The PDK used here is ASAP7 with modified .lib files: the timing, capacitance and power values were changed, while the .lef, .gds and wire RC files are unchanged. All results below are for the modified .lib, and differ from what the original PDK gives.

[src/rtl/pipe_stage_reg.sv]
// pipe_stage_reg: handshaked pipeline stage register with optional two-entry skid buffer and bubble counter
module pipe_stage_reg #(
    parameter int               WIDTH   = 32,
    parameter int               SKID    = 1,
    parameter logic [WIDTH-1:0] RST_VAL = '0,
    parameter int               CNT_W   = 16
) (
    input  logic             clk,
    input  logic             rst,
    input  logic             flush,
    input  logic             in_valid,
    output logic             in_ready,
    input  logic [WIDTH-1:0] in_data,
    output logic             out_valid,
    input  logic             out_ready,
    output logic [WIDTH-1:0] out_data,
    output logic [1:0]       occupancy,
    output logic [CNT_W-1:0] bubble_cnt
);
    typedef enum logic [1:0] {EMPTY = 2'd0, ONE = 2'd1, FULL = 2'd2} state_t;

    state_t           r_state, w_next;
    logic [WIDTH-1:0] r_main, r_skid, w_main, w_skid;
    logic [CNT_W-1:0] r_bubble;
    logic             w_in_fire, w_out_fire;

    assign out_valid  = r_state != EMPTY;
    assign in_ready   = (SKID != 0) ? (r_state != FULL) : (!out_valid || out_ready);
    assign w_in_fire  = in_valid && in_ready;
    assign w_out_fire = out_valid && out_ready;
    assign out_data   = r_main;
    assign occupancy  = r_state;
    assign bubble_cnt = r_bubble;

    // next state and storage updates; flush overrides every transition
    always_comb begin
        w_next = r_state;
        w_main = r_main;
        w_skid = r_skid;
        case (r_state)
            EMPTY: if (w_in_fire) begin
                w_next = ONE;
                w_main = in_data;
            end
            ONE: if (w_in_fire && w_out_fire) begin
                w_main = in_data;
            end else if (w_in_fire && SKID != 0) begin
                w_next = FULL;
                w_skid = in_data;
            end else if (w_out_fire) begin
                w_next = EMPTY;
            end
            FULL: if (w_out_fire) begin
                w_next = ONE;
                w_main = r_skid;
            end
            default: w_next = EMPTY;
        endcase
        if (flush) begin
            w_next = EMPTY;
            w_main = RST_VAL;
            w_skid = RST_VAL;
        end
    end

    // state and payload registers
    always_ff @(posedge clk) begin
        if (rst) begin
            r_state <= EMPTY;
            r_main  <= RST_VAL;
            r_skid  <= RST_VAL;
        end else begin
            r_state <= w_next;
            r_main  <= w_main;
            r_skid  <= w_skid;
        end
    end

    // saturating count of cycles where downstream was ready but nothing was offered
    always_ff @(posedge clk) begin
        if (rst) r_bubble <= '0;
        else if (out_ready && !out_valid && r_bubble != '1) r_bubble <= r_bubble + 1'b1;
    end
endmodule

[config.mk]
export PLATFORM = asap7
export DESIGN_NAME = pipe_stage_reg
export DESIGN_NICKNAME = d
export VERILOG_FILES = /design/src/rtl/pipe_stage_reg.sv
export SDC_FILE = /design/constraint.sdc
export NUM_CORES = 1
export LEC_CHECK = 0
export ABC_AREA = 1
export BC_NLDM_LIB_FILES = /design/modified/asap7sc7p5t_AO_RVT_FF_nldm_211120.lib /design/modified/asap7sc7p5t_INVBUF_RVT_FF_nldm_220122.lib /design/modified/asap7sc7p5t_OA_RVT_FF_nldm_211120.lib /design/modified/asap7sc7p5t_SIMPLE_RVT_FF_nldm_211120.lib /design/modified/asap7sc7p5t_SEQ_RVT_FF_nldm_220123.lib
export CELL_PAD_IN_SITES_DETAIL_PLACEMENT = 1
export CELL_PAD_IN_SITES_GLOBAL_PLACEMENT = 1
export CORE_MARGIN = 1
export CORE_UTILIZATION = 45
export CORNER = BC
export DETAILED_ROUTE_END_ITERATION = 10
export DONT_BUFFER_PORTS = 1
export HOLD_SLACK_MARGIN = 2.0
export PLACE_DENSITY_LB_ADDON = 0.2
export SLEW_MARGIN = 20
export SYNTH_ARGS = -nofsm -noshare
export SYNTH_HDL_FRONTEND = slang
export SYNTH_SLANG_ARGS = --single-unit
[constraint.sdc]
# times in ps, capacitances in fF
create_clock -name clk -period 380 [get_ports clk]
set_input_delay 19 -clock clk [delete_from_list [all_inputs] [get_ports clk]]
set_output_delay 19 -clock clk [all_outputs]
set_load 0.5 [all_outputs]
[asap7_excerpts/config.mk]
# Excerpt of asap7/config.mk
# A value set with ?= is a default, which the design's own settings replace.
export DONT_USE_CELLS          = *x1p*_ASAP7* *xp*_ASAP7*
export DONT_USE_CELLS          += SDF* ICG*
export MIN_ROUTING_LAYER       ?= M2
export MIN_CLK_ROUTING_LAYER   ?= M4
export MAX_ROUTING_LAYER       ?= M7
[asap7_excerpts/tech.lef]
# Excerpt of asap7/lef/asap7_tech_1x_201209.lef
LAYER M1
  TYPE ROUTING ;
  DIRECTION VERTICAL ;
  PITCH 0.036 ;
  WIDTH 0.018 ;
END M1
LAYER M2
  TYPE ROUTING ;
  DIRECTION HORIZONTAL ;
  WIDTH 0.018 ;
  PITCH 0.045 0.036 ;
END M2
LAYER M3
  TYPE ROUTING ;
  DIRECTION VERTICAL ;
  PITCH 0.036 ;
  WIDTH 0.018 ;
END M3
LAYER M4
  TYPE ROUTING ;
  DIRECTION HORIZONTAL ;
  PITCH 0.048 ;
  WIDTH 0.024 ;
END M4
LAYER M5
  TYPE ROUTING ;
  DIRECTION VERTICAL ;
  PITCH 0.048 ;
  WIDTH 0.024 ;
END M5
LAYER M6
  TYPE ROUTING ;
  DIRECTION HORIZONTAL ;
  PITCH 0.064 ;
  WIDTH 0.032 ;
END M6
LAYER M7
  TYPE ROUTING ;
  DIRECTION VERTICAL ;
  PITCH 0.064 ;
  WIDTH 0.032 ;
  TYPE ROUTING ;
  DIRECTION VERTICAL ;
END M7
# Excerpt of asap7/lef/asap7sc7p5t_28_R_1x_220121a.lef
SITE asap7sc7p5t
  CLASS CORE ;
  SIZE 0.054 BY 0.270 ;
END asap7sc7p5t
[asap7_excerpts/setRC.tcl]
# Excerpt of asap7/setRC.tcl
# Resistance in kohm and capacitance in fF, per um of wire. Final timing uses extracted values instead.
set_layer_rc -layer M2 -resistance 4.62311E-02 -capacitance 1.84542E-01
set_layer_rc -layer M3 -resistance 3.63251E-02 -capacitance 1.53955E-01
set_layer_rc -layer M4 -resistance 2.03083E-02 -capacitance 1.89434E-01
set_layer_rc -layer M5 -resistance 1.93005E-02 -capacitance 1.71593E-01
set_layer_rc -layer M6 -resistance 1.18619E-02 -capacitance 1.76146E-01
set_layer_rc -layer M7 -resistance 1.25311E-02 -capacitance 1.47030E-01
set_wire_rc -signal -resistance 3.23151E-02 -capacitance 1.73323E-01
set_wire_rc -clock -resistance 5.13971E-02 -capacitance 1.44549E-01
[asap7_excerpts/modified/cells.lib]
/* Modified .lib (not the original ASAP7 values) */
/* Excerpt of the modified library that the flow read. It holds, for a selection of cell families,
   the type with the most instances after synthesis (run 1). It also covers part of the worst setup
   path after synthesis (run 1). Some of that path's arcs have their delay table, with only the
   index points near the path's slews and loads. Where several tables fit an arc's edges, the
   slowest sets its delay; tables that set no delay on this path are left out. The other tables are
   samples, cut to their first index points. All files have the units and conditions of the first.
   Everything else is left out. */
/* /design/modified/asap7sc7p5t_AO_RVT_FF_nldm_211120.lib (modified) */
library (asap7sc7p5t_AO_RVT_FF_nldm_211120) {
  delay_model : table_lookup;
  capacitive_load_unit (1,ff);
  leakage_power_unit : "1pW";
  time_unit : "1ps";
  voltage_unit : "1V";
  nom_voltage : 0.77;
  lu_table_template (delay_template_7x7_x1) {
    variable_1 : input_net_transition;
    variable_2 : total_output_net_capacitance;
  }
  cell (AO21x1_ASAP7_75t_R) {
    area : 0.08748;
    leakage_power () {
      value : 100.058;
    }
    pin (Y) {
      direction : output;
      function : "(A1 * A2) + (B)";
    }
    pin (A1) {
      direction : input;
      capacitance : 0.589008;
      rise_capacitance : 0.589008;
      fall_capacitance : 0.581017;
    }
    pin (A2) {
      direction : input;
      capacitance : 0.602464;
      rise_capacitance : 0.602464;
      fall_capacitance : 0.602301;
    }
    pin (B) {
      direction : input;
      capacitance : 0.60274;
      rise_capacitance : 0.595477;
      fall_capacitance : 0.60274;
    }
  }
  cell (AOI21x1_ASAP7_75t_R) {
    area : 0.11664;
    pin (Y) {
      direction : output;
      function : "(!A1 * !B) + (!A2 * !B)";
      timing () {
        related_pin : "B";
        timing_sense : negative_unate;
        timing_type : combinational;
        when : "(A1 * !A2)";
        cell_rise (delay_template_7x7_x1) {
          index_1 ("10, 20, 40");
          index_2 ("2.88, 5.76, 11.52, 23.04");
          values ( \
            "16.4628, 24.7242, 41.0995, 73.7896", \
            "20.0276, 28.3263, 44.6031, 77.2736", \
            "25.8679, 35.4692, 51.8967, 84.5174" \
          );
        }
      }
    }
    pin (A1) {
      direction : input;
      capacitance : 1.1778;
      rise_capacitance : 1.16212;
      fall_capacitance : 1.1778;
    }
    pin (A2) {
      direction : input;
      capacitance : 1.03528;
      rise_capacitance : 1.0344;
      fall_capacitance : 1.03528;
    }
    pin (B) {
      direction : input;
      capacitance : 1.17954;
      rise_capacitance : 1.17954;
      fall_capacitance : 1.17717;
    }
  }
}
/* /design/modified/asap7sc7p5t_INVBUF_RVT_FF_nldm_220122.lib (modified) */
library (asap7sc7p5t_INVBUF_RVT_FF_nldm_211120) {
  lu_table_template (delay_template_7x7_x1) {
    variable_1 : input_net_transition;
    variable_2 : total_output_net_capacitance;
  }
  cell (BUFx2_ASAP7_75t_R) {
    area : 0.0729;
    leakage_power () {
      value : 122.64;
    }
    pin (Y) {
      direction : output;
      function : "A";
    }
    pin (A) {
      direction : input;
      capacitance : 0.473174;
      rise_capacitance : 0.473174;
      fall_capacitance : 0.472899;
    }
  }
  cell (BUFx6f_ASAP7_75t_R) {
    area : 0.1458;
    pin (Y) {
      direction : output;
      function : "A";
      timing () {
        related_pin : "A";
        timing_sense : positive_unate;
        timing_type : combinational;
        cell_rise (delay_template_7x7_x1) {
          index_1 ("10, 20, 40");
          index_2 ("5.76, 11.52");
          values ( \
            "20.079, 24.1266", \
            "23.6301, 27.6953", \
            "28.5245, 32.6915" \
          );
        }
      }
    }
    pin (A) {
      direction : input;
      capacitance : 1.09319;
      rise_capacitance : 1.09319;
      fall_capacitance : 1.09029;
    }
  }
  cell (INVx1_ASAP7_75t_R) {
    area : 0.04374;
    leakage_power () {
      value : 40.4441;
    }
    pin (Y) {
      direction : output;
      function : "!A";
    }
    pin (A) {
      direction : input;
      capacitance : 0.704227;
      rise_capacitance : 0.704188;
      fall_capacitance : 0.704227;
    }
  }
  cell (INVx5_ASAP7_75t_R) {
    area : 0.10206;
    pin (Y) {
      direction : output;
      function : "!A";
      timing () {
        related_pin : "A";
        timing_sense : negative_unate;
        timing_type : combinational;
        cell_fall (delay_template_7x7_x1) {
          index_1 ("10, 20");
          index_2 ("5.76, 11.52, 23.04");
          values ( \
            "8.2334, 11.5817, 17.8452", \
            "10.4628, 14.7832, 21.5864" \
          );
        }
      }
    }
    pin (A) {
      direction : input;
      capacitance : 3.32527;
      rise_capacitance : 3.32527;
      fall_capacitance : 3.31879;
    }
  }
}
/* /design/modified/asap7sc7p5t_OA_RVT_FF_nldm_211120.lib (modified) */
library (asap7sc7p5t_OA_RVT_FF_nldm_211120) {
  lu_table_template (delay_template_7x7_x1) {
    variable_1 : input_net_transition;
    variable_2 : total_output_net_capacitance;
  }
  power_lut_template (power_template_7x7_x1) {
    variable_1 : input_transition_time;
    variable_2 : total_output_net_capacitance;
  }
  cell (OA21x2_ASAP7_75t_R) {
    area : 0.10206;
    leakage_power () {
      value : 91.1626;
    }
    pin (Y) {
      direction : output;
      function : "(A1 * B) + (A2 * B)";
      timing () {
        related_pin : "A1";
        timing_sense : positive_unate;
        timing_type : combinational;
        cell_rise (delay_template_7x7_x1) {
          index_1 ("5, 10, 20");
          index_2 ("1.44, 2.88");
          values ( \
            "15.3067, 17.7833", \
            "16.737, 19.2141", \
            "19.4792, 21.9308" \
          );
        }
      }
      internal_power () {
        related_pin : "B";
        when : "(!A1 * A2)";
        rise_power (power_template_7x7_x1) {
          index_1 ("5, 10");
          index_2 ("1.44, 2.88, 5.76");
          values ( \
            "0.254265, 0.266032, 0.279144", \
            "0.247356, 0.258342, 0.272151" \
          );
        }
      }
    }
    pin (A1) {
      direction : input;
      capacitance : 0.636908;
      rise_capacitance : 0.628424;
      fall_capacitance : 0.636908;
    }
    pin (A2) {
      direction : input;
      capacitance : 0.667945;
      rise_capacitance : 0.667945;
      fall_capacitance : 0.667874;
    }
    pin (B) {
      direction : input;
      capacitance : 0.655411;
      rise_capacitance : 0.655411;
      fall_capacitance : 0.64813;
    }
  }
}
/* /design/modified/asap7sc7p5t_SIMPLE_RVT_FF_nldm_211120.lib (modified) */
library (asap7sc7p5t_SIMPLE_RVT_FF_nldm_250407) {
  lu_table_template (delay_template_7x7) {
    variable_1 : input_net_transition;
    variable_2 : total_output_net_capacitance;
  }
  power_lut_template (power_template_7x7) {
    variable_1 : input_transition_time;
    variable_2 : total_output_net_capacitance;
  }
  cell (AND2x2_ASAP7_75t_R) {
    area : 0.08748;
    cell_leakage_power : 87.7339;
    leakage_power () {
      value : 87.7339;
    }
    pin (Y) {
      direction : output;
      function : "(A * B)";
    }
    pin (A) {
      direction : input;
      capacitance : 0.627735;
      rise_capacitance : 0.627735;
      fall_capacitance : 0.615202;
    }
    pin (B) {
      direction : input;
      capacitance : 0.640482;
      rise_capacitance : 0.639514;
      fall_capacitance : 0.640482;
    }
  }
  cell (AND2x4_ASAP7_75t_R) {
    area : 0.1458;
    pin (Y) {
      direction : output;
      function : "(A * B)";
      timing () {
        related_pin : "A";
        timing_sense : positive_unate;
        timing_type : combinational;
        cell_rise (delay_template_7x7) {
          index_1 ("20, 40, 80");
          index_2 ("2.88, 5.76, 11.52");
          values ( \
            "18.1822, 20.897, 25.5904", \
            "20.8041, 23.5718, 28.3369", \
            "24.3099, 27.1538, 31.9861" \
          );
        }
      }
    }
    pin (A) {
      direction : input;
      capacitance : 1.2524;
      rise_capacitance : 1.2524;
      fall_capacitance : 1.2273;
    }
    pin (B) {
      direction : input;
      capacitance : 1.2069;
      rise_capacitance : 1.20476;
      fall_capacitance : 1.2069;
    }
  }
  cell (NAND2x1_ASAP7_75t_R) {
    area : 0.08748;
    cell_leakage_power : 67.181;
    leakage_power () {
      value : 67.181;
    }
    pin (Y) {
      direction : output;
      function : "(!A) + (!B)";
      timing () {
        related_pin : "A";
        timing_sense : negative_unate;
        timing_type : combinational;
        cell_rise (delay_template_7x7) {
          index_1 ("5, 10");
          index_2 ("0.72, 1.44, 2.88");
          values ( \
            "11.5549, 14.5382, 20.3375", \
            "13.997, 16.9982, 22.8369" \
          );
        }
      }
    }
    pin (A) {
      direction : input;
      capacitance : 1.02503;
      rise_capacitance : 1.02503;
      fall_capacitance : 0.993044;
    }
    pin (B) {
      direction : input;
      capacitance : 1.02652;
      rise_capacitance : 1.02499;
      fall_capacitance : 1.02652;
    }
  }
  cell (NOR2x1_ASAP7_75t_R) {
    area : 0.08748;
    cell_leakage_power : 32.5698;
    leakage_power () {
      value : 32.5698;
    }
    pin (Y) {
      direction : output;
      function : "(!A * !B)";
      internal_power () {
        related_pin : "B";
        rise_power (power_template_7x7) {
          index_1 ("5, 10, 20");
          index_2 ("0.72, 1.44");
          values ( \
            "0.454566, 0.465071", \
            "0.442886, 0.451598", \
            "0.440822, 0.445243" \
          );
        }
      }
    }
    pin (A) {
      direction : input;
      capacitance : 0.936918;
      rise_capacitance : 0.905365;
      fall_capacitance : 0.936918;
    }
    pin (B) {
      direction : input;
      capacitance : 0.949603;
      rise_capacitance : 0.949603;
      fall_capacitance : 0.947918;
    }
  }
  cell (NOR2x2_ASAP7_75t_R) {
    area : 0.1458;
    pin (Y) {
      direction : output;
      function : "(!A * !B)";
      timing () {
        related_pin : "B";
        timing_sense : negative_unate;
        timing_type : combinational;
        cell_rise (delay_template_7x7) {
          index_1 ("10, 20");
          index_2 ("1.44, 2.88, 5.76");
          values ( \
            "6.88192, 8.81315, 12.3318", \
            "8.51692, 11.0751, 15.2168" \
          );
        }
      }
    }
    pin (A) {
      direction : input;
      capacitance : 1.81315;
      rise_capacitance : 1.75335;
      fall_capacitance : 1.81315;
    }
    pin (B) {
      direction : input;
      capacitance : 1.91486;
      rise_capacitance : 1.91486;
      fall_capacitance : 1.91123;
    }
  }
}
/* /design/modified/asap7sc7p5t_SEQ_RVT_FF_nldm_220123.lib (modified) */
library (asap7sc7p5t_SEQ_RVT_FF_nldm_220123) {
  lu_table_template (delay_template_7x7) {
    variable_1 : input_net_transition;
    variable_2 : total_output_net_capacitance;
  }
  power_lut_template (passive_power_template_7x1) {
    variable_1 : input_transition_time;
  }
  cell (DFFHQNx1_ASAP7_75t_R) {
    area : 0.2916;
    leakage_power () {
      value : 203.442;
    }
    pin (QN) {
      direction : output;
      function : "IQN";
      timing () {
        related_pin : "CLK";
        timing_sense : non_unate;
        timing_type : rising_edge;
        cell_rise (delay_template_7x7) {
          index_1 ("5, 10, 20");
          index_2 ("0.72, 1.44");
          values ( \
            "36.1177, 39.6822", \
            "37.8007, 41.3227", \
            "40.5441, 44.1108" \
          );
        }
      }
    }
    pin (CLK) {
      direction : input;
      capacitance : 0.417608;
      rise_capacitance : 0.413959;
      fall_capacitance : 0.417608;
      internal_power () {
        when : "(!D * !QN)";
        fall_power (passive_power_template_7x1) {
          index_1 ("5, 10, 20");
          values ( \
            "0.781034, 0.774729, 0.769118" \
          );
        }
      }
    }
    pin (D) {
      direction : input;
      capacitance : 0.49708;
      rise_capacitance : 0.49708;
      fall_capacitance : 0.495405;
    }
    ff (IQN,IQNN) {
      clocked_on : "CLK";
      next_state : "!D";
    }
  }
}
The following results are with the modified .lib, not the original.
# After elaboration in Yosys (flattened, before gate mapping)
# Index checks and enable logic that the tools add are counted.
# W data, S select, Z words.
[op_classes]
eq_ne = 9
bitwise_logic = 1
n_addsub = 1
muxes = 10
reduce_logical = 13
[ops]
columns = ["cell", "n"]
rows = [
  ["$mux W32", 3],
  ["$pmux W32 S3", 1],
  ["$add A16 B1 Y16 const B", 1],
  ["$ne A16 B16 Y1 const B", 1],
  ["$mux W2", 5],
  ["$ne A2 B2 Y1 const B", 5],
  ["$reduce_and A4 Y1", 2],
  ["$pmux W2 S3", 1],
  ["$logic_and A1 B1 Y1", 5],
  ["$ne A3 B3 Y1 const B", 1],
  ["$reduce_and A3 Y1", 1],
  ["$reduce_bool A3 Y1", 1],
  ["$eq A2 B1 Y1 const B", 1],
  ["$eq A2 B2 Y1 const B", 1],
  ["$logic_not A2 Y1", 1],
  ["$reduce_bool A2 Y1", 1],
  ["$reduce_or A2 Y1", 1],
  ["$logic_not A1 Y1", 1],
  ["$not A1 Y1", 1],
]
[totals]
ff_bits = 82
input_bits = 37
wordCells = 38

# Depth between registers and ports, before layout
# Gate-level depths: netlist (run 1).
[logic_depth]
depth_word = 6
ltp_mapped = 9
ltp_nobuf = 8

# Worst setup path after synthesis (run 1)
# No wires, ideal clock.
[synth_path]
path_type = "register to register"
from = "register r_state[1], in the netlist occupancy[1]"
to = "register r_bubble[1], in the netlist bubble_cnt[1]"
path_slack_ps = 179.4
path_stages_with_launch = 9
t_arrival_ps = 184.5
path_cell_list = "DFFHQNx1 BUFx6f AND3x1 BUFx6f INVx5 AOI21x1 AND2x4 NOR2x2 NOR2x2"
[synth_via]
elab_chain_cells = 4
[synth_rtl]
columns = ["element", "line", "source"]
rows = [
  ["start: declaration", "22", "state_t r_state, w_next;"],
  ["start signal: assignment", "73", "r_state <= w_next;"],
  ["$reduce_bool A2 Y1", "27", "assign out_valid = r_state != EMPTY;"],
  ["$logic_not A1 Y1", "82", "else if (out_ready && !out_valid && r_bubble != '1) r_bubble <= r_bubble + 1'b1;"],
  ["$logic_and A1 B1 Y1 (2 in series)", "82", ""],
  ["end signal: assignment", "82", ""],
  ["end: declaration", "24", "logic [CNT_W-1:0] r_bubble;"],
]
# Every way passes these cells.
# A chain may end at the register's enable or synchronous reset.

# Worst setup path in the final report (run 1)
[layout_path]
from = "register r_state[0], in the netlist occupancy[0]"
to = "register r_skid[30]"
[layout_via]
elab_chain_cells = 5
elab_cells_between_ends = 8
[layout_rtl]
columns = ["element", "line", "source"]
rows = [
  ["$ne A2 B2 Y1 or $reduce_bool A2 Y1 (tied branches)", "28, 27", ""],
  ["$logic_and A1 B1 Y1, on equally long branches", "29, 30", ""],
  ["$logic_and A1 B1 Y1", "45", "ONE: if (w_in_fire && w_out_fire) begin"],
  ["$not A1 Y1 (no line)", "n/a", ""],
  ["$reduce_and A3 Y1 (no line) (*)", "n/a", ""],
  ["end signal: assignment", "75", "r_skid <= w_skid;"],
  ["end: declaration", "23", "logic [WIDTH-1:0] r_main, r_skid, w_main, w_skid;"],
]
# Every way passes the cells marked *; elsewhere a longest branch is shown, timed or not.

# Cells and area after synthesis (run 1), for the excerpt's cell types
[synth_cells_by_type]
columns = ["lib_cell", "n", "area_um2"]
rows = [
  ["DFFHQNx1", 82, 23.911],
  ["NOR2x1", 73, 6.386],
  ["INVx1", 68, 2.974],
  ["OA21x2", 65, 6.634],
  ["NAND2x1", 45, 3.937],
  ["AO21x1", 35, 3.062],
  ["BUFx2", 16, 1.166],
  ["AOI21x1", 12, 1.400],
  ["BUFx6f", 6, 0.875],
  ["NOR2x2", 6, 0.875],
  ["AND2x2", 5, 0.437],
  ["AND2x4", 1, 0.146],
  ["INVx5", 1, 0.102],
  ["types not in the excerpt (11)", 81, 9.885],
  ["total", 496, 61.790],
]

# Cell delays on the worst setup path before layout (run 1)
# No wires, ideal clock.
[synth_launch]
path_type = "register to register"
launch_clock_arrival_ps = 0.0
[synth_path_arcs]
columns = ["lib_cell", "pins", "edge_in_out", "in_slew_ps", "output_load_fF", "cell_delay_ps", "out_arrival_ps"]
rows = [
  ["DFFHQNx1", "CLK to QN", "rise to rise", 0.0, 1.09, 36.3, 36.3],
  ["BUFx6f", "A to Y", "rise to rise", 16.1, 7.00, 23.1, 59.4],
  ["AND3x1", "B to Y", "rise to rise", 14.7, 1.09, 21.5, 81.0],
  ["BUFx6f", "A to Y", "rise to rise", 12.3, 8.59, 22.9, 103.8],
  ["INVx5", "A to Y", "rise to fall", 16.7, 7.94, 11.3, 115.1],
  ["AOI21x1", "B to Y", "fall to rise", 14.0, 8.45, 33.8, 148.9],
  ["AND2x4", "A to Y", "rise to rise", 60.1, 2.86, 22.6, 171.4],
  ["NOR2x2", "B to Y", "rise to fall", 10.1, 1.91, 7.2, 178.7],
  ["NOR2x2", "B to Y", "fall to rise", 11.8, 0.50, 5.8, 184.5],
]
[synth_path_end]
t_arrival_ps = 184.5
required_time_ps = 363.9
path_slack_ps = 179.4

The following results are with the modified .lib, not the original.
==> results of run 1 <==
[per-layer routing]
metal  track usage, %  up-vias  wire length (um)
M6                  0        0                 0
M7                  0        -                 0
M2              19.11     2415               555
M1                  -     1835                 -
M4              3.184       62                95
M3              17.28      188               652
M5              3.150        0                58
[kinds of logic after synthesis]
kind of cell / synth area share (%)
and+or+nand+nor: 23.12
DFF: 38.70
AOI/OAI and AO/OA: 27.02
buffers and inverters: 11.16
[metrics by stage]
step / instances / total power, W
6_report: 707 / 0.0006918
5_1_grt: 707 / 0.0007092
4_1_cts: 687 / 0.0006887
3_5_place_dp: 556 / 0.0004361
3_3_place_gp: 556 / 0.0004354
2_1_floorplan: 496 / 0.0004358
[power by group]
part / leakage, nW / internal [W] / switching, W
clock: 1.98 / 0.000136 / 0.000101
combinational: 30.0 / 0.0000536 / 0.0000399
sequential: 18.2 / 0.000357 / 0.00000414
total: 50.1 / 0.000547 / 0.000145
[worst max path at each step]
| stage | from | end | slack, ps |
|---|---|---|---|
| after CTS | occupancy[0] | r_skid[7] | 112 |
| after floorplan | occupancy[1] | bubble_cnt[1] | 179 |
| final | occupancy[0] | r_skid[30] | 106 |
| after global placement | occupancy[0] | r_skid[7] | 130 |
| after detailed placement | occupancy[0] | r_skid[3] | 126 |
| after global routing | occupancy[0] | r_skid[5] | 96 |
[cell type report]
cell class | instances | area [um2] | share of cell area [%]
clock buffers | 14 | 1.662 | 2.270
flip-flops and latches | 82 | 23.91 | 32.66
well taps | 86 | 2.508 | 3.425
clock inverters | 2 | 0.1458 | 0.1991
multi-input cells | 308 | 30.98 | 42.31
inverters | 74 | 3.470 | 4.739
repair buffers | 141 | 10.54 | 14.40
[worst register-to-register path: stages (launching register included)]
cell and delay (ps):
DFFHQNx1 64, NOR2x1 22, NAND2x2 66, BUFx6f 56, NAND2x1 18, OA211x2 27, BUFx2 21
[cells in the final DEF, fill, tap and decap left out, types with 6 or more instances in the layout]
master and count:
NOR3x1 10, OAI21x1 15, OA21x2 65, AOI21x1 12, NOR2x1 73, BUFx4 9, NOR2x2 6, BUFx2 136
INVx1 67, OA211x2 33, AO21x1 35, NAND2x1 45, DFFHQNx1 82
[state kept, by name, summed over array words and instances, names as in the netlist]
name	count
out_data	32
r_skid	32
bubble_cnt	16
occupancy	2
==> impl_metrics.toml, run 1 <==
[yosys]
synth_ff_type = "DFFHQNx1"
synth-seq-cells = 82
syn-num-nets = 533
synth_common_cells = "DFFHQNx1, NOR2x1, INVx1, OA21x2, NAND2x1"
ys_seq_area_share_pct = 38.70
synth.most_common_cell = "DFFHQNx1"
netlist_area_um2 = 61.79
synth_top_area_share_pct = 38.70
synthDistinctLibCells = 24
postSynthAreaPerCell_um2 = 0.1246
synth_area_leaders = "DFFHQNx1, OA21x2, NOR2x1"
synth_top_area_cell = "DFFHQNx1"
synthCells = 496
yosysWarningCount = 1
synthArstFlopShare_pct = 0

[sta]
min_period_ps = 274.5
maxSlewHeadroom_pct = 56.11
setup_viol = 0
fin_tns_setup_ps = 0
finalHoldViolations = 0
finClkSkew_ps = 4.164
timing.fmax_mhz = 3644
rsz0062_at_grt = "false"
fin_crit_sh_pct = 72.22
drv_slew = 0
worst_hold_slack_ps = 4.321
finalWorstSetupSlack_ps = 105.5
worst_slew_pin_slew_ps = 140.5

[clock_network]
clockRootBuffer = "BUFx4"
cts_tree = "done"
clockBufferDepth = 2
hold_buffers = 115
cts_made_buffers = 9
clock_latency_ps = 66
post_cts_resized = 0
clock_sinks = 82
clk_pin_slew_ps = 24
htreeDepth = 3
cts_setup_buffers = 0

[placed_design]
io_buffer_count = 0
hpwlAfterDp_um = 841.1
dp_slack_ps = 125.8
placed_area_um2 = 61.57
gp_congestion = 0.5256

[route]
final_antenna_net_count = 0
wl_per_cell_um = 1.926
drtPass1Iterations = 3
wl_um = 1362
via_per_inst = 6.365
drc_errors = 0
drtIter0Drc = 71
vias = 4500

[run]
maxCapViolCount = 0

[min_path]
holdPathEnd = "out_data[2]"
hold_depth = 4
hp-start = "in_data[2]"
min_path_type = "input port to register"

[setup_path]
r2r_start = "occupancy[0]"
critPathKind = "register to register"
path_max_fanout = 26
cp-end-kind = "register"
ff2ff_setup_slack_ps = 106
arrival_ps = 340
cp_slowest_cell = "NAND2x2"
path_cells = "NOR2x1, NAND2x2, BUFx6f, NAND2x1, OA211x2, BUFx2"
reg2reg_to = "r_skid[30]"
crit_path_max_incr_delay_ps = 66
ff2ff_path_depth = 6
cpLargestDelayFamily = "simple AND/OR/NAND/NOR gates"
startpoint_type = "register"
crit_cells = 6
required_ps = 446
critical_path_buf_inv_count = 2

[cells_and_area]
antenna_cells = 0
synthToLayoutAreaGrowth_pct = 18.50
drive_above_1_share_pct = 44.28
stdcell_area_um2 = 73.22
postLayoutCoreUtil_pct = 54.07
nets = 653
nFillCells = 1006

[global_routing]
grt_pass1_vias = 4428
gr-total-overflow = 0
grt_max_degree = 38
grt.total_usage_pct = 8.749
grt_pass1_wl_um = 2136

[die]
die_y_um = 13.72
io_pins = 89
dieArea_um2 = 188.2
start_util_pct = 45.63
die_w_um = 13.72
core_um2 = 135.4
placementRows = 43

[power_and_ir_drop]
leakagePower_nw = 50.10
p_per_area_nw_per_um2 = 9449
peakVddDrop_v = 0.002737

[outcome]
outcome = "completed"
Power figures use the tool's default switching activity.
==> inputs of run 2 (changes only) <==
--- a/config.mk
+++ b/config.mk
@@ -10,7 +10,7 @@
 export CELL_PAD_IN_SITES_DETAIL_PLACEMENT = 1
 export CELL_PAD_IN_SITES_GLOBAL_PLACEMENT = 1
 export CORE_MARGIN = 1
-export CORE_UTILIZATION = 45
+export CORE_UTILIZATION = 44
 export CORNER = BC
 export DETAILED_ROUTE_END_ITERATION = 10
 export DONT_BUFFER_PORTS = 1
==> constraint.sdc (replaced) <==
# times in ps, capacitances in fF
create_clock -name clk -period 233 [get_ports clk]
set_input_delay 11.65 -clock clk [delete_from_list [all_inputs] [get_ports clk]]
set_output_delay 11.65 -clock clk [all_outputs]
set_load 0.5 [all_outputs]
The following results are with the modified .lib, not the original.
==> run 2 against run 1 <==
Net effect:
- wire length grew 1.8%
- die area is 1.9% higher
- first-iteration DRC count grew 1.4%
- setup slack got worse by 96 ps
- cell count grew 3.8%
- combinational power rose by 75%
- clock-buffer cell count down 3
- via count is 3.1% higher
- worst hold slack improved by 2.1 ps
- sequential share of layout area down 0.99 points
- critical path type unchanged
==> impl_metrics.toml, run 2 (synthesis results as in run 1) <==
[outcome]
outcome = "completed"

[power_and_ir_drop]
p_per_area_nw_per_um2 = 14620
peakVddDrop_v = 0.004992
leakagePower_nw = 54.42

[die]
die_w_um = 13.85
placementRows = 43
dieArea_um2 = 191.8
io_pins = 89
core_um2 = 136.7
die_y_um = 13.85
start_util_pct = 45.21

[route]
via_per_inst = 6.319
wl_um = 1387
drc_errors = 0
drtPass1Iterations = 2
vias = 4638
drtIter0Drc = 72
final_antenna_net_count = 0
wl_m3_um = 678
m2_length_um = 538
wl_per_cell_um = 1.890
route.m4.wl_um = 103

[sta]
finalHoldViolations = 0
worst_slew_pin_slew_ps = 102.3
fin_crit_sh_pct = 95.71
maxSlewHeadroom_pct = 68.02
finClkSkew_ps = 4.176
setup_viol = 0
fin_tns_setup_ps = 0
rsz0062_at_grt = "false"
min_period_ps = 223.0
drv_slew = 0
timing.fmax_mhz = 4484
finalWorstSetupSlack_ps = 9.994

[placed_design]
hpwlAfterDp_um = 878.3
placed_area_um2 = 62.65
io_buffer_count = 0
dp_slack_ps = 11.94
place_inst = 565
gp_congestion = 0.5384

[setup_path]
startpoint_type = "register"
arrival_ps = 280
cp-end-kind = "register"
ff2ff_path_depth = 6
critPathKind = "register to register"
required_ps = 290
ff2ff_setup_slack_ps = 10
path_max_fanout = 8
r2r_start = "occupancy[1]"
reg2reg_to = "bubble_cnt[14]"

[global_routing]
grt.total_usage_pct = 8.834
grt_pass1_wl_um = 2185
grt_pass1_vias = 4625
grt_max_degree = 33
gr-total-overflow = 0

[run]
maxCapViolCount = 0

[min_path]
holdPathEnd = "out_data[0]"
min_path_type = "input port to register"
hp-start = "flush"
hold_depth = 4

[cells_and_area]
drive_above_1_share_pct = 46.91
synthToLayoutAreaGrowth_pct = 22.37
postLayoutCoreUtil_pct = 55.32
nets = 681
finalNonFillerCells = 734
antenna_cells = 0
stdcell_area_um2 = 75.61
final_cell_mix = "BUFx2, DFFHQNx1, NOR2x1, INVx1, OA21x2"
final_common_cell = "BUFx2"

[clock_network]
clk_pin_slew_ps = 24
cts_tree = "done"
clockBufferDepth = 2
clock_sinks = 82
clockRootBuffer = "BUFx4"
cts_made_buffers = 9
clock_latency_ps = 66
htreeDepth = 3
==> run 2: cell count changes in the layout (fill, tap and decap cells not counted), sizes merged <==
| cell | change |
|---|---|
| BUF | +25 |
| INV | +2 |
==> run 2: critical path, cell delays in order, from the launching register on <==
cell and delay, ps:
DFFHQNx2 61, AND3x1 50, INVx5 14, AOI21x1 39, OAI21x1 16, AOI21x1 11, BUFx2 20
==> run 2: worst max-delay path by stage <==
stage          slack (ps)        endpoint         start  depth (start not counted)
6_report               10  bubble_cnt[14]  occupancy[1]                          6
5_1_grt                 1  bubble_cnt[14]  occupancy[1]                          6
4_1_cts                 6        in_ready  occupancy[0]                          4
3_5_place_dp           12   bubble_cnt[1]  occupancy[1]                          6
3_3_place_gp           16   bubble_cnt[1]  occupancy[1]                          6
2_1_floorplan          32   bubble_cnt[1]  occupancy[1]                          8
==> run 2: timing repair <==
action / CTS / global route
pin swaps: 0 / 0
hold buffers: 118 / 30
setup buffers: 0 / 6
endpoints found under the setup margin: 1 / 1
hold endpoints to repair: 82 / 25
gates resized for setup: 3 / 1
==> run 2: area by class of cell <==
type	count	area, um2
clock buffers	11	1.312
clock inverters	4	0.2624
fillers	1053	61.06
inverters	74	3.485
multi-input cells	308	30.98
flip-flops and latches	82	23.94
well taps	86	2.508
repair buffers	169	13.12
==> run 2: per-stage QoR <==
| stage | hold slack (ps) | power (W) |
|---|---|---|
| floorplan | 21.29 | 0.0007106 |
| global route | 5.342 | 0.001134 |
| global placement | 7.797 | 0.0007149 |
| detailed placement | 7.969 | 0.0007159 |
| CTS | -33.67 | 0.001094 |
| finish | 6.389 | 0.001105 |
==> run 2: power breakdown <==
group	switching [W]	leakage (nW)	internal (W)
logic	0.0000670	34.4	0.0000969
clock network	0.000167	1.69	0.000186
registers	0.00000667	18.3	0.000582
total	0.000240	54.4	0.000865
==> run 2: routing by layer <==
layer	share of wire (%)	vias to the layer above	track usage [%]
M1	-	1890	-
M2	39	2485	18.04
M3	49	200	18.13
M4	7.4	63	3.488
M5	4.8	0	3.489
M6	0	0	0
M7	0	-	0
==> inputs of run 3 (changes only) <==
--- a/config.mk
+++ b/config.mk
@@ -10,7 +10,7 @@
 export CELL_PAD_IN_SITES_DETAIL_PLACEMENT = 1
 export CELL_PAD_IN_SITES_GLOBAL_PLACEMENT = 1
 export CORE_MARGIN = 1
-export CORE_UTILIZATION = 44
+export CORE_UTILIZATION = 37
 export CORNER = BC
 export DETAILED_ROUTE_END_ITERATION = 10
 export DONT_BUFFER_PORTS = 1
The following results are with the modified .lib, not the original.
==> run 3 against run 2 <==
Net effect:
- setup slack improved by 0.15 ps
- clock power decreased by 12%
- sequential power about the same
- first-iteration DRC count decreased by 1.4%
- utilization decreased by 9.5 points
- largest power group unchanged
- cell area decreased by 1.1%
- total power decreased by 3.4%
- clock-buffer cell count increased by 1
==> impl_metrics.toml, run 3 (synthesis results as in run 1) <==
[outcome]
outcome = "completed"

[die]
placementRows = 47
dieArea_um2 = 222.7
die_w_um = 14.92
die_y_um = 14.92
io_pins = 89
start_util_pct = 37.89
core_um2 = 163.1

[setup_path]
arrival_ps = 281
cp-end-kind = "register"
critPathKind = "register to register"
startpoint_type = "register"
startpoint = "occupancy[0]"
path_max_fanout = 32
required_ps = 291
r2r_start = "occupancy[0]"

[route]
vias = 4575
wl_per_cell_um = 1.874
wl_m3_um = 668
final_antenna_net_count = 0
drtIter0Drc = 71
drtPass1Iterations = 4
drc_errors = 0
wl_um = 1374
m2_length_um = 545
via_per_inst = 6.241
route.m4.wl_um = 100

[sta]
finalWorstSetupSlack_ps = 10.15
setup_viol = 0
min_period_ps = 222.9
fin_crit_sh_pct = 95.64
rsz0062_at_grt = "false"
fin_tns_setup_ps = 0
finClkSkew_ps = 4.031
drv_slew = 0
maxSlewHeadroom_pct = 60.13
worst_slew_pin_slew_ps = 127.6
finalHoldViolations = 0
timing.fmax_mhz = 4487

[cells_and_area]
synthToLayoutAreaGrowth_pct = 21.05
final_common_cell = "BUFx2"
final_cell_mix = "BUFx2, DFFHQNx1, NOR2x1, INVx1, OA21x2"
drive_above_1_share_pct = 46.17
stdcell_area_um2 = 74.80
nets = 672
antenna_cells = 0
nFillCells = 1109

[global_routing]
busiest_layer = "M2"
grt_pass1_vias = 4549
grt_pass1_wl_um = 2174
grt_max_degree = 60
grt_use_m3_pct = 15.27
use_m2_pct = 15.52
m4_usage_pct = 2.826
gr-total-overflow = 0
grt.total_usage_pct = 7.519

[placed_design]
placed_area_um2 = 62.91
hpwlAfterDp_um = 902.5
dp_slack_ps = 18.54
io_buffer_count = 0
gp_congestion = 0.5413

[clock_network]
htreeDepth = 3
cts_tree = "done"
clock_latency_ps = 66
cts_made_buffers = 9
clockBufferDepth = 2
clock_sinks = 82
clk_pin_slew_ps = 24
clockRootBuffer = "BUFx4"

[power_and_ir_drop]
power.switching_w = 0.0002326
peakVddDrop_v = 0.003507
leakagePower_nw = 51.64
clkPwrFrac_pct = 29.1
p_per_area_nw_per_um2 = 14270
pwr-share-seq_pct = 55.1
p_int_w = 0.0008350
swShare_pct = 21.79
power_frac_comb_pct = 15.7

[min_path]
hp-start = "out_ready"
min_path_type = "input port to register"

[run]
maxCapViolCount = 0
==> run 3: metal layers <==
metal / share of wire (%) / vias up
M5: 4.3 / 0
M4: 7.3 / 54
M7: 0 / -
M3: 49 / 187
M2: 40 / 2462
M6: 0 / 0
M1: - / 1872
==> run 3: through the flow <==
step	utilization (%)	hold WS, ps	cells	total power [W]
after detailed placement	38.57	8.095	574	0.0007189
after global routing	45.86	5.886	733	0.001095
after global placement	38.57	7.552	574	0.0007181
after floorplan	-	21.29	496	0.0007106
final	45.86	7.252	733	0.001068
after CTS	44.73	-33.85	708	0.001062
==> run 3: worst paths after layout <==
kind | slack [ps] | end | cells after the start
setup / recovery | 10 | out_data[2] | 6
hold / removal | 7 | bubble_cnt[9] | 4
setup reg to reg | 10 | out_data[2] | 6
hold reg to reg | 51 | bubble_cnt[12] | 2
==> run 3: what timing repair did <==
item,CTS,global route
resized for setup,0,2
endpoints found under the setup margin,0,1
setup buffers,0,0
endpoints found under the hold margin,82,22
hold buffers,119,25
==> run 3: power by group through the flow <==
| stage | Combinational, W | Sequential, W | Clock (W) |
|---|---|---|---|
| 4_1_cts | 0.000158 | 0.000588 | 0.000315 |
| 3_5_place_dp | 0.000107 | 0.000611 | 0 |
| 2_1_floorplan | 0.000101 | 0.000610 | 0 |
| 6_report | 0.000168 | 0.000588 | 0.000311 |
| 5_1_grt | 0.000176 | 0.000589 | 0.000330 |
| 3_3_place_gp | 0.000107 | 0.000611 | 0 |
==> run 3: cell type report <==
type	instances	area, um2	share of cell area [%]
Sequential cell	82	23.94	32.01
Clock inverter	3	0.1750	0.2339
Multi-Input combinational cell	308	30.98	41.42
Clock buffer	12	1.181	1.579
Tap cell	94	2.741	3.665
Timing Repair Buffer	160	12.31	16.45
Inverter	74	3.470	4.639
==> run 3: critical path, stage by stage, from the launching register on <==
cell      delay (ps)
DFFHQNx2          61
INVx3             11
NOR2x1            13
OAI21x1           16
BUFx3             46
OA21x2            30
BUFx2             17
